File: src/rtl/fixed_div_seq_pkg.sv
// Shared fixed-point types, range constants and the saturation helper.
package fixed_div_seq_pkg;

   localparam int unsigned TOTAL_WIDTH_DEF = 32;
   localparam int unsigned FRAC_WIDTH_DEF  = 16;

   // Widest intermediate handled by the helpers; TOTAL_WIDTH+FRAC_WIDTH must stay <= 63.
   localparam int unsigned SAT_W = 64;

   typedef logic [TOTAL_WIDTH_DEF-1:0] fixed_t;

   typedef struct packed {
      logic [SAT_W-1:0] value;
      logic             ovf;
   } sat_t;

   // Largest representable value of a w-bit two's complement number.
   function automatic logic signed [SAT_W:0] fix_max(input int unsigned w);
      logic signed [SAT_W:0] one;
      one = (SAT_W+1)'(1);
      return (one <<< (w - 1)) - one;
   endfunction

   // Most negative representable value of a w-bit two's complement number.
   function automatic logic signed [SAT_W:0] fix_min(input int unsigned w);
      logic signed [SAT_W:0] one;
      one = (SAT_W+1)'(1);
      return -fix_max(w) - one;
   endfunction

   // Clamp a wide signed value into w bits, flagging any clamp.
   function automatic sat_t saturate(input logic signed [SAT_W:0] v, input int unsigned w);
      sat_t r;
      logic signed [SAT_W:0] hi;
      logic signed [SAT_W:0] lo;
      hi = fix_max(w);
      lo = fix_min(w);
      if (v > hi) begin
         r.value = hi[SAT_W-1:0];
         r.ovf   = 1'b1;
      end else if (v < lo) begin
         r.value = lo[SAT_W-1:0];
         r.ovf   = 1'b1;
      end else begin
         r.value = v[SAT_W-1:0];
         r.ovf   = 1'b0;
      end
      return r;
   endfunction

endpackage

File: src/rtl/fixed_div_seq_if.sv
// Operand/result handshake bundle for the sequential divider.
interface fixed_div_seq_if #(
   parameter int unsigned TOTAL_WIDTH = fixed_div_seq_pkg::TOTAL_WIDTH_DEF
);
   logic                   in_valid;
   logic                   in_ready;
   logic [TOTAL_WIDTH-1:0] lhs;
   logic [TOTAL_WIDTH-1:0] rhs;
   logic                   out_valid;
   logic                   out_ready;
   logic [TOTAL_WIDTH-1:0] quotient;
   logic                   div_zero;
   logic                   overflow;

   modport master (
      output in_valid, lhs, rhs, out_ready,
      input  in_ready, out_valid, quotient, div_zero, overflow
   );

   modport slave (
      input  in_valid, lhs, rhs, out_ready,
      output in_ready, out_valid, quotient, div_zero, overflow
   );
endinterface

File: src/rtl/fixed_div_seq.sv
// Iterative signed fixed-point divider: (lhs << FRAC_WIDTH) / rhs, one quotient bit per clock,
// truncated toward zero and saturated to the output width.
module fixed_div_seq
   import fixed_div_seq_pkg::*;
#(
   parameter int unsigned TOTAL_WIDTH = TOTAL_WIDTH_DEF,
   parameter int unsigned FRAC_WIDTH  = FRAC_WIDTH_DEF
) (
   input  logic           clk,
   input  logic           reset,
   fixed_div_seq_if.slave bus
);

   localparam int unsigned N  = TOTAL_WIDTH + FRAC_WIDTH;
   localparam int unsigned MW = TOTAL_WIDTH + 1;
   localparam int unsigned RW = TOTAL_WIDTH + 2;
   localparam int unsigned CW = $clog2(N);

   localparam logic signed [SAT_W:0] MAX_WIDE = fix_max(TOTAL_WIDTH);
   localparam logic signed [SAT_W:0] MIN_WIDE = fix_min(TOTAL_WIDTH);
   localparam logic [TOTAL_WIDTH-1:0] Q_MAX = MAX_WIDE[TOTAL_WIDTH-1:0];
   localparam logic [TOTAL_WIDTH-1:0] Q_MIN = MIN_WIDE[TOTAL_WIDTH-1:0];

   typedef enum logic [1:0] {IDLE, CALC, FIX, DONE} state_t;

   state_t          state;
   logic [N-1:0]    dvd;       // dividend bits shift out the top, quotient bits shift in the bottom
   logic [MW-1:0]   dvs;
   logic [RW-1:0]   rem;
   logic [CW-1:0]   cnt;
   logic            neg;
   logic            lhs_neg;
   logic            zero_div;

   logic [MW-1:0]         lhs_ext;
   logic [MW-1:0]         rhs_ext;
   logic [MW-1:0]         lhs_mag;
   logic [MW-1:0]         rhs_mag;
   logic [RW-1:0]         rem_sh;
   logic [RW-1:0]         trial;
   logic [SAT_W:0]        res_mag;
   logic signed [SAT_W:0] res_signed;
   sat_t                  sat;
   logic                  unused_bits;

   // Operand magnitudes, one restoring-division step, and sign/saturate of the finished magnitude.
   always_comb begin
      lhs_ext    = {bus.lhs[TOTAL_WIDTH-1], bus.lhs};
      rhs_ext    = {bus.rhs[TOTAL_WIDTH-1], bus.rhs};
      lhs_mag    = lhs_ext[MW-1] ? -lhs_ext : lhs_ext;
      rhs_mag    = rhs_ext[MW-1] ? -rhs_ext : rhs_ext;
      rem_sh     = {rem[RW-2:0], dvd[N-1]};
      trial      = rem_sh - RW'(dvs);
      res_mag    = (SAT_W+1)'(dvd);
      res_signed = neg ? -res_mag : res_mag;
      sat        = saturate(res_signed, TOTAL_WIDTH);
   end

   // Bits that are structurally never needed: |lhs| never exceeds TOTAL_WIDTH bits here.
   assign unused_bits = ^{sat.value[SAT_W-1:TOTAL_WIDTH], lhs_mag[MW-1], rem[RW-1]};

   // Control FSM with registered handshake outputs and the division datapath.
   always_ff @(posedge clk) begin
      if (reset) begin
         state         <= IDLE;
         dvd           <= '0;
         dvs           <= '0;
         rem           <= '0;
         cnt           <= '0;
         neg           <= 1'b0;
         lhs_neg       <= 1'b0;
         zero_div      <= 1'b0;
         bus.in_ready  <= 1'b1;
         bus.out_valid <= 1'b0;
         bus.quotient  <= '0;
         bus.div_zero  <= 1'b0;
         bus.overflow  <= 1'b0;
      end else begin
         case (state)
            IDLE: begin
               if (bus.in_valid) begin
                  dvd          <= N'(lhs_mag[TOTAL_WIDTH-1:0]) << FRAC_WIDTH;
                  dvs          <= rhs_mag;
                  rem          <= '0;
                  cnt          <= CW'(N - 1);
                  neg          <= bus.lhs[TOTAL_WIDTH-1] ^ bus.rhs[TOTAL_WIDTH-1];
                  lhs_neg      <= bus.lhs[TOTAL_WIDTH-1];
                  zero_div     <= (bus.rhs == '0);
                  bus.in_ready <= 1'b0;
                  state        <= CALC;
               end
            end
            CALC: begin
               if (!trial[RW-1]) begin
                  rem <= trial;
                  dvd <= {dvd[N-2:0], 1'b1};
               end else begin
                  rem <= rem_sh;
                  dvd <= {dvd[N-2:0], 1'b0};
               end
               if (cnt == '0) begin
                  state <= FIX;
               end else begin
                  cnt <= cnt - CW'(1);
               end
            end
            FIX: begin
               if (zero_div) begin
                  bus.quotient <= lhs_neg ? Q_MIN : Q_MAX;
                  bus.div_zero <= 1'b1;
                  bus.overflow <= 1'b0;
               end else begin
                  bus.quotient <= sat.value[TOTAL_WIDTH-1:0];
                  bus.div_zero <= 1'b0;
                  bus.overflow <= sat.ovf;
               end
               state <= DONE;
            end
            DONE: begin
               // Result registers settle for one cycle before being presented.
               if (!bus.out_valid) begin
                  bus.out_valid <= 1'b1;
               end else if (bus.out_ready) begin
                  bus.out_valid <= 1'b0;
                  bus.in_ready  <= 1'b1;
                  state         <= IDLE;
               end
            end
         endcase
      end
   end

endmodule

File: src/flat_wrapper.sv
// flat-port wrapper written by rule: the top's interface ports become plain ports
module fixed_div_seq_flat import fixed_div_seq_pkg::*;
#(
   parameter int unsigned TOTAL_WIDTH = TOTAL_WIDTH_DEF,
   parameter int unsigned FRAC_WIDTH  = FRAC_WIDTH_DEF
)
  (clk, reset, bus_in_valid, bus_lhs, bus_rhs, bus_out_ready, bus_in_ready, bus_out_valid, bus_quotient, bus_div_zero, bus_overflow);
  fixed_div_seq_if #(.TOTAL_WIDTH(TOTAL_WIDTH)) bus_i ();
  input  logic clk;
  input  logic reset;
  input wire logic [$bits(bus_i.in_valid)-1:0] bus_in_valid;
  input wire logic [$bits(bus_i.lhs)-1:0] bus_lhs;
  input wire logic [$bits(bus_i.rhs)-1:0] bus_rhs;
  input wire logic [$bits(bus_i.out_ready)-1:0] bus_out_ready;
  output wire logic [$bits(bus_i.in_ready)-1:0] bus_in_ready;
  output wire logic [$bits(bus_i.out_valid)-1:0] bus_out_valid;
  output wire logic [$bits(bus_i.quotient)-1:0] bus_quotient;
  output wire logic [$bits(bus_i.div_zero)-1:0] bus_div_zero;
  output wire logic [$bits(bus_i.overflow)-1:0] bus_overflow;
  assign bus_i.in_valid = bus_in_valid;
  assign bus_i.lhs = bus_lhs;
  assign bus_i.rhs = bus_rhs;
  assign bus_i.out_ready = bus_out_ready;
  assign bus_in_ready = bus_i.in_ready;
  assign bus_out_valid = bus_i.out_valid;
  assign bus_quotient = bus_i.quotient;
  assign bus_div_zero = bus_i.div_zero;
  assign bus_overflow = bus_i.overflow;
  fixed_div_seq #(.TOTAL_WIDTH(TOTAL_WIDTH), .FRAC_WIDTH(FRAC_WIDTH)) u_core (.clk(clk), .reset(reset), .bus(bus_i));
endmodule
File: config.mk
export PLATFORM = asap7
export DESIGN_NAME = fixed_div_seq_flat
export DESIGN_NICKNAME = d
export VERILOG_FILES = /design/src/rtl/fixed_div_seq_pkg.sv /design/src/rtl/fixed_div_seq_if.sv /design/src/rtl/fixed_div_seq.sv /design/src/flat_wrapper.sv
export SDC_FILE = /design/constraint.sdc
export NUM_CORES = 1
export LEC_CHECK = 0
export BUFFER_PORTS_ARGS = -buffer_cell BUFx2_ASAP7_75t_R
export CAP_MARGIN = 0
export CORE_UTILIZATION = 40
export CORNER = TC
export DETAILED_ROUTE_END_ITERATION = 8
export SLEW_MARGIN = 10
export SYNTH_ARGS = -nofsm -noshare
export SYNTH_HDL_FRONTEND = slang
export SYNTH_SLANG_ARGS = --single-unit
File: constraint.sdc
# times in ps, capacitances in fF
create_clock -name clk -period 720 [get_ports clk]
set_input_delay 72 -clock clk [delete_from_list [all_inputs] [get_ports clk]]
set_output_delay 72 -clock clk [all_outputs]
set_load 1 [all_outputs]
# --- After elaboration in Yosys (flattened, before gate mapping) ---
# Cells that the tools add are included.
word_totals:
  ff_bits: 161
  in_bits: 68
classes:
  n_addsub: 5
  n_lt_le_gt_ge: 2
  n_eq_ne: 8
  mux: 29
  bitwise: 1
  n_reduce_logical: 10
ops:
  columns: ["operator", "n"]
  rows:
  - ["$mux W33", 5]
  - ["$mux W32", 3]
  - ["$pmux W48 S2", 1]
  - ["$pmux W33 S2", 1]
  - ["$gt A65 B32 Y1 const B", 1]
  - ["$lt A65 B32 Y1 const B", 1]
  - ["$mux W65", 1]
  - ["$neg A48 Y65", 1]
  - ["$mux W48", 1]
  - ["$sub A34 B33 Y34", 1]
  - ["$neg A33 Y33", 1]
  - ["$logic_not A32 Y1", 1]
  - ["$neg A32 Y32", 1]
  - ["$mux W6", 2]
  - ["$pmux W6 S2", 1]
  - ["$mux W1", 8]
  - ["$mux W2", 4]
  - ["$pmux W2 S4", 1]
  - ["$reduce_and A4 Y1", 2]
  - ["$logic_not A6 Y1", 1]
  - ["$ne A2 B2 Y1 const B", 3]
  - ["$sub A6 B1 Y6 const B", 1]
  - ["$eq A2 B2 Y1 const B", 2]
  - ["$ne A2 B1 Y1 const B", 2]
  - ["other kinds (7)", 9]

# --- Longest topological paths before layout ---
# Gate-level depths: netlist of run 1.
depth:
  ltp_word: 6
  mapped_depth: 14

# --- Worst setup path before layout of run 1 ---
# Ideal clock, no wire load.
synth_path:
  path_type: "input -> register"
  startpoint: "input bus_lhs[4]"
  endpoint: "register u_core.dvd[45]"
  setup_time_ps: 21.6
  arrival_time_ps: 538.1
  required_ps: 698.4
  setup_slack_ps: 160.3
  cell_stages: 11
  n_path_buf: 0
  cell_sequence: "OR5x1 > OR5x1 > OR5x1 > OR5x1 > OR3x1 > OR4x1 > OR3x1 > OR3x1 > OR4x1 > OA21x2 > AOI21x1"
synth_between:
  elab_chain_cells: 4
synth_rtl:
  columns: ["item", "line_no", "source"]
  rows:
  - ["from (decl)", "flat_wrapper.sv:12", "input wire logic [$bits(bus_i.lhs)-1:0] bus_lhs;"]
  - ["$neg A32 Y32", "fixed_div_seq.sv:50", "lhs_mag = lhs_ext[MW-1] ? -lhs_ext : lhs_ext;"]
  - ["$mux W32", "fixed_div_seq.sv:50", null]
  - ["$mux W48", "fixed_div_seq.sv:81", "if (bus.in_valid) begin"]
  - ["$pmux W48 S2", "fixed_div_seq.sv:79", "case (state)"]
  - ["to (signal assigned)", "fixed_div_seq.sv:82", "dvd <= N'(lhs_mag[TOTAL_WIDTH-1:0]) << FRAC_WIDTH;"]
  - ["to (signal assigned)", "fixed_div_seq.sv:96", "dvd <= {dvd[N-2:0], 1'b1};"]
  - ["to (signal assigned)", "fixed_div_seq.sv:99", "dvd <= {dvd[N-2:0], 1'b0};"]
  - ["to (decl)", "fixed_div_seq.sv:27", "logic [N-1:0] dvd;"]
# No other way between the ends. The select of a mux whose other input is x is not followed.
# A chain may end at the register's enable or synchronous reset.

# --- Worst setup path in the final report of run 1 ---
layout_path:
  startpoint: "register u_core.dvd[1]"
  endpoint: "register, netlist name u_core.bus.quotient[27]"
layout_between:
  elab_chain_cells: 6
layout_rtl:
  columns: ["item", "line_no", "source"]
  rows:
  - ["$neg A48 Y65", "fixed_div_seq.sv:55", "res_signed = neg ? -res_mag : res_mag;"]
  - ["$mux W65 *", "fixed_div_seq.sv:55", null]
  - ["$lt A65 B32 Y1", "fixed_div_seq_pkg.sv:41", "end else if (v < lo) begin"]
  - ["$mux W33", "fixed_div_seq_pkg.sv:41", null]
  - ["$mux W33 *", "fixed_div_seq_pkg.sv:38", "if (v > hi) begin"]
  - ["$mux W32 *", "fixed_div_seq.sv:108", "if (zero_div) begin"]
# Every way passes the cells marked *; elsewhere a longest branch is shown, timed or not.

==> summary.md, run 1 <==
The flow ran to the end, and the final reports show no timing, DRC or antenna violations. The tools report the CTS sink count as 160. In this run the static leakage power is 179.6 nW. The routed wire length per instance works out to 2.263 um. In the synthesized netlist the dominant register cell turns out to be DFFHQNx1. In this run the power density over the cells is 5039 nW/um2. The run gives 1 as the number of warnings issued by yosys.

In the detailed route, the total length drawn on M3 is 1819 um. After the last flow step, the layout net total stands at 1,543. After filler insertion, the fill cell instance count of the layout stands at 2,269.

The worst clock skew was 5.895 ps; the CTS clock-pin slew for the worst setup and hold paths was 17 ps. Final design utilization: 0.4291. Fraction of layout cells with a size suffix above 1: 0.4304. Subtracting the final worst setup slack from the clock period gives 617.3 ps. The total setup violations reported at the end of the flow came out at 0.

Gate count of the mapped netlist: 1,441. The logs give 4 for the depth of the CTS H-tree and 179.2 um2 for the area of the mapped netlist. After detailed routing, the wire length on M2 is 1600 um. Leaving out fill and tap cells, the most frequent cells in the layout are 159 x DFFHQNx1, 127 x AND2x2, 117 x XNOR2x2, 112 x INVx1, 106 x BUFx2.

The final number of hold-violating endpoints was 0; the area inside the core boundary was 444.7 um2. The fraction of synthesized cell area taken by the top area cell type came out at 0.2604. The reg-to-reg setup timing slack was 103 ps; the number of buffers inserted to repair setup after CTS was 0.

Share of the cycle needed by the critical path after routing: 0.8574. The first global-routing pass estimated 5884 um of wire. The synthesized netlist net count is 1,510. The overall track demand over capacity in global routing is 0.08399. The total clock buffers created by CTS is 17, and the mean instance size in the synthesized netlist is 0.1243 um2. The total of hold buffers inserted after clock tree synthesis is 0, and the slew of the pin with the lowest slew margin is 251.7 ps.

The maximum clock frequency is 1.620 GHz, and the remaining antenna violation count after routing is 0. Largest net degree at the start of global routing: 86. Counting flops and latches in the post-synthesis netlist gives 160. The leading cell type in the layout, fill and taps excluded is DFFHQNx1. The run gives 0.2604 as the share of synthesized area occupied by flip-flops and latches. Buffers placed on the I/O ports in this run total 103. Across the run, the number of max-cap violations was 0. In this run, post-CTS repair resized a total of 0 instances. TritonCTS built the clock tree. The detailed router used layers up to and including M5. Of all nets on the critical path, the largest fanout is 14. The height of the die was 23.17 um; the number of remaining DRC errors was 0. In this run the horizontal extent of the chip is 23.17 um. For the number of placed I/O pins, the log shows 104.

Startpoint class of the critical path: a flop. For the number of global-route vias before repair, the log shows 11,810. Summed over all layers, the global routing overflow is 0. Counting distinct cell types in the post-synthesis netlist gives 38.

The worst min-delay path category was primary input to flop. Routability-driven placement finished with a final weighted congestion of 0.5718. The die covers 536.6 um2.

Setup repair after global routing left no endpoint under its margin. The synthesis-to-finish area growth is 6.477%. Normalized max-slew margin: 0.2133. In the routed layout, each cell is associated on average with a via count of 7.876. The logs give 0 for the total inserted antenna cells and 1.592 mV for the worst IR drop on VDD. The run gives 2 as the worst-case clock buffer depth. The logs give 88 ps for the insertion delay of the later-clocked pin in the worst-skew pair and 4 for the first-pass detailed-route iteration total.

The critical path in this run is classified as flop to flop. The required time at the endpoint of the critical path is 794 ps. The run gives 2727 um as the half-perimeter wire length of the detailed placement result.

The sort of element at the end of the critical path was a flop. The arrival time at the worst endpoint was 691 ps. Fraction of synthesis flops using an asynchronous set or reset pin: 0.

For the M4 wirelength from detailed routing, the log shows 208 um. Summed over all failing endpoints, the final setup total negative slack is 0 ps. For this block, the routed nets add up to 3718 um of wire. After floorplanning, the core was divided into 78 placement rows.

The effective utilization at floorplan is 0.4030. The final route contains 12,940 vias. Number of violations reported at the end of detailed-routing iteration 0: 254.

Yosys attributes the largest share of cell area to DFFHQNx1 26%, XNOR2x2 10%, AND2x2 6.2%. The tools report the clock root buffer master as BUFx4. Of all cell types, the one taking the most synthesized area is DFFHQNx1. The final-report max-slew violation count is 0.
[flip-flops by register name (all words and copies together), names as in the netlist, 2 cells and up]
register,flops
u_core.cnt,6
u_core.bus.quotient,32
u_core.dvs,32
u_core.dvd,48
u_core.rem,33
u_core.state,2
[cell type report]
cell class                      count  area (um2)  share of cell area
Timing Repair Buffer              118       8.938             0.04684
Clock inverter                      5      0.6124            0.003210
Tap cell                          156       4.549             0.02384
Clock buffer                       27       5.074             0.02659
Multi-Input combinational cell   1064       120.0              0.6289
Inverter                          113       4.957             0.02598
Sequential cell                   160       46.67              0.2446
[worst paths after layout]
check / startpoint / end / depth (start not counted)
setup / recovery: u_core.dvd[1] / u_core.bus.quotient[27] / 12
hold / removal: bus_lhs[30] / u_core.dvd[46] / 3
setup reg to reg: u_core.dvd[1] / u_core.bus.quotient[27] / 12
hold reg to reg: u_core.rem[32] / u_core.rem[32] / 1
[synthesized netlist by cell type (42+ instances only)]
library cell  instances
INVx1               113
DFFHQNx1            160
XNOR2x2             117
NAND2x1              79
AND2x2              127
BUFx2               103
OA211x2              65
OA21x2               82
OAI22x1              46
AND4x1               43
AND3x1               42
AO21x1               77
OAI21x1              64
OR3x1                82
[kinds of logic (layout without fill, tap and decap cells)]
group / after synthesis / count (layout) / synth area share
xor+xnor: 157 / 157 / 0.1408
fa+ha+maj: 18 / 18 / 0.01359
buf+inv: 217 / 263 / 0.06998
compound gates: 431 / 431 / 0.2809
simple gates: 458 / 458 / 0.2344
flops: 160 / 160 / 0.2604
[metrics by stage]
stage	setup WS [ps]	total power [mW]	cells	cell area, um2	hold slack, ps
4_1_cts	103.9	0.9662	1643	190.8	4.109
5_1_grt	78.05	0.9933	1643	190.8	1.955
2_1_floorplan	160.3	0.6738	1441	179.2	54.82
6_report	102.7	0.9614	1643	190.8	9.147
3_3_place_gp	110.3	0.7197	1611	185.1	57.35
3_5_place_dp	103.6	0.7215	1611	185.1	57.08
[power by group]
group | internal [mW] | total (mW) | leakage [nW] | switching (mW)
Combinational | 0.191 | 0.363 | 136 | 0.172
Sequential | 0.308 | 0.349 | 35.7 | 0.0414
Clock | 0.146 | 0.249 | 7.90 | 0.103
Total | 0.644 | 0.961 | 180 | 0.317
[metal layers]
metal	vias up	GRT usage
M4	97	0.01613
M6	0	0
M7	-	0
M3	490	0.1691
M2	7189	0.2018
M5	0	0.02108
M1	5165	-
[critical path, cell delays in order (launching register included)]
cell,delay (ps)
DFFHQNx1,80
AND5x1,78
AND4x1,84
NAND2x1,20
OA211x2,36
OR4x1,38
OR5x1,42
OR4x1,42
AND2x2,31
NOR2x1,50
BUFx3,46
AND3x1,29
OA21x2,21
(Power assumes the default switching activity.)
==> run 2: changes to the inputs <==
Settings changed: PLACE_DENSITY set to 0.69.
==> run 2 against run 1 <==
Net effect: clock power grew 21%; first-iteration DRC count increased by 46%; global-route usage decreased by 0.20 points; clock-buffer cell count is 4 higher; hold slack got worse by 0.25 ps; clock skew rose by 5.7 ps; critical path depth fell by 1; register-to-register slack got worse by 17 ps; combinational power hardly changed; setup slack worse by 17 ps; sequential power barely moved; sequential share of layout area fell by 0.11 points; largest power group unchanged.
==> summary.md, run 2 (synthesized netlist as in run 1, its figures left out) <==
The clock arrives with 11.55 ps of skew. The fraction of layout cells with a size suffix above 1 came out at 0.4285. The library cells used most frequently in the layout, excluding fill and tap cells, are 159 x DFFHQNx1, 127 x AND2x2, 117 x XNOR2x2, 112 x INVx1, 106 x BUFx2. The internal portion of the total power is 0.6959 mW. Max-cap violation count: 0. The synthesis-to-finish area growth was 6.941%; the CTS clock-pin slew for the worst setup and hold paths was 17 ps.

0 antenna diodes ended up in the layout. Based on the critical path, the design can be clocked at up to 1.576 GHz. On the critical path, the stage with the largest delay is an instance of DFFHQNx1.

Power spread over the standard cell area amounts to 5282 nW/um2. The floorplan has 78 rows. The flip-flop count of the largest register after layout works out to 48. The switching portion of total power was 0.3122.

The die is 23.17 um wide. The number of global-route vias before repair is 12,080, and the total of hold buffers inserted after clock tree synthesis is 0. For this run, design rule violations remaining after detail routing come to 0. Ranked by flip-flop count, first place goes to u_core.dvd. The number of placed I/O pins is 104, and the height of the die is 23.17 um. The logs give 1,538 for the total number of nets in the final design and 0 for the total setup violations reported at the end of the flow. The detail route stage leaves a number of antenna-violating nets equal to 0. The logs give 0.297 for the relative contribution of the clock network to total power and 795 ps for the required time at the endpoint of the critical path. The first global-routing pass estimated 5825 um of wire. By startpoint and endpoint, the worst setup path is classified as flop to flop. The logs give 0 for the final number of hold-violating endpoints and 0 for the sum of overflow across all layers after global routing. The logs give 85.31 ps for the least setup slack across all paths after layout and 536.6 um2 for the floorplan die area.

For the combinational power share, the log shows 0.358. The sort of element at the end of the critical path is a flop. The pre-antenna-repair detailed-routing pass consisted of 4 iterations.

The CTS sink count was 160. The slew of the pin with the lowest slew margin was 260.3 ps. The signal on the critical path passes through AND5x1 -> AND4x1 -> NAND2x1 -> OA211x2 -> OR4x1 -> OR5x1 -> OR4x1 -> AND2x2 -> NOR2x1 -> AND3x1 -> OA21x2. At the worst endpoint, the arrival time is 710 ps. For the storage element area, the log shows 46.67 um2. The routed layout has 13,060 vias.

The total area inside the core boundary comes to 444.7 um2. CTS placed an instance of BUFx4 at the clock tree root. Clock tree synthesis inserted a total of 17 buffers. The filler cell count in the final layout is 2,235.

The insertion delay of the later-clocked pin in the worst-skew pair was 92 ps; the area of the multi-input gates was 120.0 um2. The worst-case IR drop observed on VDD is 2.218 mV. Number of I/O port buffers: 103. The logs give 3644 um for the final wirelength and 0.1865 for the normalized max-slew margin.

The tools report the post-cts sizing count as 0. Entering global routing, the biggest net connects 80 pins. Summed over all nets, wire length on M4 after detailed routing comes to 278 um. The run gives 0.5853 as the final weighted congestion of routability-driven global placement. Leaving out fill and tap cells, the most frequent cell in the layout is DFFHQNx1. No sink is reached through more buffers than the 2 on the longest clock path. The share of the cycle needed by the critical path after routing is 0.8815, and the wire length the detailed router placed on M2 is 1460 um. Using the TritonRoute via totals, the vias-per-cell ratio works out to 7.973. After detailed routing, the average wire length per cell comes to 2.225 um. Once the clock tree was built, the setup fixing pass inserted 0 buffers. Power share of the sequential group: 0.345. The worst min-delay path category was primary input to flop. In this run the static leakage power is 181.3 nW. TritonCTS built the clock tree.

Setup total negative slack on the finished layout was measured at 0 ps. Setup repair after global routing left no endpoint under its margin. Summed over all nets, wire length on M3 after detailed routing comes to 1810 um. The effective utilization at floorplan was 0.4030. The worst path needs 634.7 ps of the cycle, external delays included. The worst setup path is launched from a flop. The run gives 0 as the final-report max-slew violation count.

The largest registers in the layout are u_core.dvd: 48 flops, u_core.rem: 33 flops. The delay of the slowest critical-path stage was 86 ps. For the power dissipated by switching net loads, the log shows 0.3160 mW.

The most numerous cell type found on the critical path is OR4x1. The number of violations reported at the end of detailed-routing iteration 0 is 371, and the half-perimeter wire length of the detailed placement result is 2696 um. The top layer used by detailed routing was M5.

At the placement stage, the worst setup path has a slack of 91.85 ps. The flow ran to the end, and the final reports show no timing, DRC or antenna violations. Along the worst path, the maximum fanout reaches 26. The overall track demand over capacity in global routing is 0.08198.

The H-tree was split into 4 levels.
## run 2: worst max-delay path, delay by kind of cell (launching register included)
family / cells / cell delay (ps)
AO/OA/AOI/OAI: 2 / 58
flip-flops: 1 / 86
AND/OR/NAND/NOR: 9 / 466
## run 2: per-layer routing
layer | global-route usage | vias up
M6 | 0 | 0
M1 | - | 5153
M5 | 0.02056 | 0
M7 | 0 | -
M2 | 0.1868 | 7189
M3 | 0.1684 | 626
M4 | 0.02249 | 92
## run 2: layout make-up
class                   count  share of cell area
clock buffers              31             0.03561
inverters                 113             0.02587
flip-flops and latches    160              0.2436
clock inverters             1           0.0003804
repair buffers            113             0.04466
well taps                 156             0.02374
multi-input cells        1064              0.6262
## run 2: metrics by stage
stage / util / std cells / hold WS [ps] / cell area (um2) / power [mW]
finish: 0.4309 / 1638 / 8.901 / 191.6 / 1.012
global route: 0.4309 / 1638 / 2.792 / 191.6 / 1.042
CTS: 0.4309 / 1638 / 5.929 / 191.6 / 1.015
detailed placement: 0.4154 / 1606 / 59.47 / 184.7 / 0.7190
global placement: 0.4154 / 1606 / 58.22 / 184.7 / 0.7160
floorplan: - / 1441 / 54.82 / 179.2 / 0.6738
## run 2: power by group through the flow
| stage | logic (mW) | registers [mW] | clock network (mW) |
|---|---|---|---|
| after floorplan | 0.332 | 0.341 | 0 |
| after global placement | 0.358 | 0.358 | 0 |
| after detailed placement | 0.361 | 0.358 | 0 |
| after CTS | 0.362 | 0.350 | 0.304 |
| after global routing | 0.379 | 0.352 | 0.312 |
| final | 0.362 | 0.349 | 0.301 |
## run 2: final timing paths
kind,start,endpoint,slack (ps),cells past startpoint
worst max-delay path,u_core.dvd[0],u_core.bus.quotient[27],85,11
worst min-delay path,bus_lhs[30],u_core.dvd[46],9,3
worst max register to register,u_core.dvd[0],u_core.bus.quotient[27],85,11
worst min register to register,u_core.rem[32],u_core.rem[32],59,1
==> run 3: changes to the inputs <==
Settings changed: CTS_BUF_LIST set to BUFx8_ASAP7_75t_R, SLEW_MARGIN 10 to unset.
==> run 3 against run 2 <==
Net effect: via count down 0.13%; first-iteration DRC count down 1.1%; register-to-register slack improved by 6 ps; cell area decreased by 1.4%; total power is 11% lower; global-route usage about the same; fmax up 1.0%.
==> summary.md, run 3 (synthesized netlist as in run 1, its figures left out) <==
Setup repair after global routing left no endpoint under its margin. The overall track demand over capacity in global routing is 0.08151, and the final weighted congestion of routability-driven global placement is 0.5853. Clock-pin slew was measured on the worst setup and hold paths at 17 ps. CTS built an H-tree with a depth of 4. The area growth from synthesis to layout is 5.436%. The fraction of layout cells with a size suffix above 1 works out to 0.4265.

Top layer used by detailed routing: M5. Max-cap violations in this run came to 0. The floorplan step set the die width to 23.17 um. Using the TritonRoute via totals, the vias-per-cell ratio works out to 7.963. The logs give 176.3 nW for the leakage power total and 444.7 um2 for the area inside the core boundary. The logs give 0 for the final number of hold-violating endpoints and 0.386 for the power share of the sequential group. For the worst setup path, the data arrival time is 681 ps.

No sink is reached through more buffers than the 2 on the longest clock path. The final route contains 13,040 vias. The run gives 104 as the number of placed I/O pins.

The path class of the tightest hold or removal check is primary input to flop. The switching portion of total power came out at 0.3446. After detailed placement, the design holds a cell count of 1,606. The number of buffers inserted to repair setup after CTS is 0, and the routed wire length per instance is 2.214 um.

After routing, the total negative slack on setup checks comes to 0 ps. The detail route stage leaves a number of antenna-violating nets equal to 0. The run gives 0.4249 as the final design utilization.

The top cell types in the final layout, fill and taps aside, are 159 x DFFHQNx1, 127 x AND2x2, 117 x XNOR2x2, 115 x INVx1, 103 x BUFx2. Gates resized during post-CTS repair numbered 0. The clock arrives with 6.421 ps of skew.

The filler cell count in the final layout was 2,248; the total number of nets in the final design was 1,538. The number of global-route vias before repair was 12,060; the highest fanout seen on the critical path was 26. The area after detailed placement came out at 184.7 um2. The count of placed standard cells in the final layout, fillers left out is 1,638. The total setup violations reported at the end of the flow is 0.

The flow ran to the end, and the final reports show no timing, DRC or antenna violations. The routed design could run at a clock period as short as 628.2 ps. Slew of the pin with the lowest slew margin: 267.5 ps. Clock tree synthesis selected as its root buffer the cell BUFx8. Wire segments on M4 add up to 267 um in the final route. Entering global routing, the biggest net connects 80 pins. STA classifies the critical path startpoint as a flop.

Based on the critical path, the design can be clocked at up to 1.592 GHz. The wire-length estimate of the detail-placed layout is 2696 um. The insertion delay of the later-clocked pin in the worst-skew pair was 68 ps. The post-layout instance area is 188.9 um2. TritonCTS built the clock tree. Leading cell type in the layout, fill and taps excluded: DFFHQNx1.

The number of antenna diodes in the final layout is 0. The largest registers in the layout are u_core.dvd: 48 flops, u_core.rem: 33 flops. The M3 wirelength from detailed routing was 1810 um; the final wirelength was 3627 um. Global routing finished with a remaining overflow of 0. After detailed routing, the number of remaining DRC violations is 0. In this run, the number of DRC markers left after iteration 0 of detailed routing was 367. The logs give 0 for the total of hold buffers inserted after clock tree synthesis and 0.400 for the combinational power share. The logs give 0 for the final-report max-slew violation count and 78 for the row count. The effective utilization at floorplan was 0.4030. The register with the most flip-flops in the layout has 48 of them. The hold slack came out at 31.75 ps. The analysis attributes to net switching a power of 0.3110 mW.

Ranked by flip-flop count, first place goes to u_core.dvd. The height of the die was 23.17 um; the relative contribution of the clock network to total power was 0.213. The total clock buffers created by CTS came out at 17.

The run gives 536.6 um2 as the floorplan die area. For the cell internal power dissipation, the log shows 0.5913 mW. The critical path is of the flop to flop type.

Before antenna repair, the detailed router went through 4 iterations. The power density of the placed cells is 4777 nW/um2, and the normalized max-slew margin is 0.1641. The global-route wire length before repair came out at 5804 um. VDD sags by at most 1.490 mV. The worst setup path is captured at a flop. In the final routing, the length of wire on M2 measures 1459 um.

The CTS sink count is 160, and the share of the cycle needed by the critical path after routing is 0.8726. The number of I/O port buffers is 103, and the required time at the endpoint of the critical path is 773 ps.
run 3: through the flow:
step | setup slack [ps] | total power, mW
floorplan | 160.3 | 0.6738
global placement | 98.54 | 0.7160
detailed placement | 91.85 | 0.7190
CTS | 94.28 | 0.9057
global route | 68.86 | 0.9324
finish | 91.76 | 0.9025
run 3: area by class of cell:
class / count / area (um2) / area share
clock inverters: 13 / 0.8748 / 0.004630
well taps: 156 / 4.549 / 0.02408
flip-flops and latches: 160 / 46.67 / 0.2470
inverters: 113 / 4.957 / 0.02624
multi-input cells: 1064 / 120.0 / 0.6351
clock buffers: 19 / 3.324 / 0.01760
repair buffers: 113 / 8.558 / 0.04530
run 3: critical path, cell delays in order, from the launching register on:
cell	delay [ps]
DFFHQNx1	86
AND5x1	79
AND4x1	85
NAND2x1	21
OA211x2	36
OR4x1	38
OR5x1	42
OR4x1	42
AND2x2	30
NOR2x1	81
AND3x1	47
OA21x2	22
run 3: final timing paths:
check                      start                endpoint  slack [ps]  cells past startpoint
setup / recovery   u_core.dvd[0]  u_core.bus.quotient[7]          92                     11
hold / removal       bus_lhs[30]          u_core.dvd[46]          32                      3
setup reg to reg   u_core.dvd[0]  u_core.bus.quotient[7]          92                     11
hold reg to reg   u_core.rem[32]          u_core.rem[32]          59                      1
run 3: layer usage:
layer  global-route usage  up-vias
M5                0.01876        0
M1                      -     5153
M4                0.02292       96
M3                 0.1676      604
M7                      0        -
M6                      0        0
M2                 0.1865     7190
run 3: power groups by stage:
stage,clock network (mW),registers (mW),logic (mW)
2_1_floorplan,0,0.341,0.332
3_3_place_gp,0,0.358,0.358
3_5_place_dp,0,0.358,0.361
4_1_cts,0.195,0.349,0.362
5_1_grt,0.203,0.351,0.379
6_report,0.192,0.349,0.361
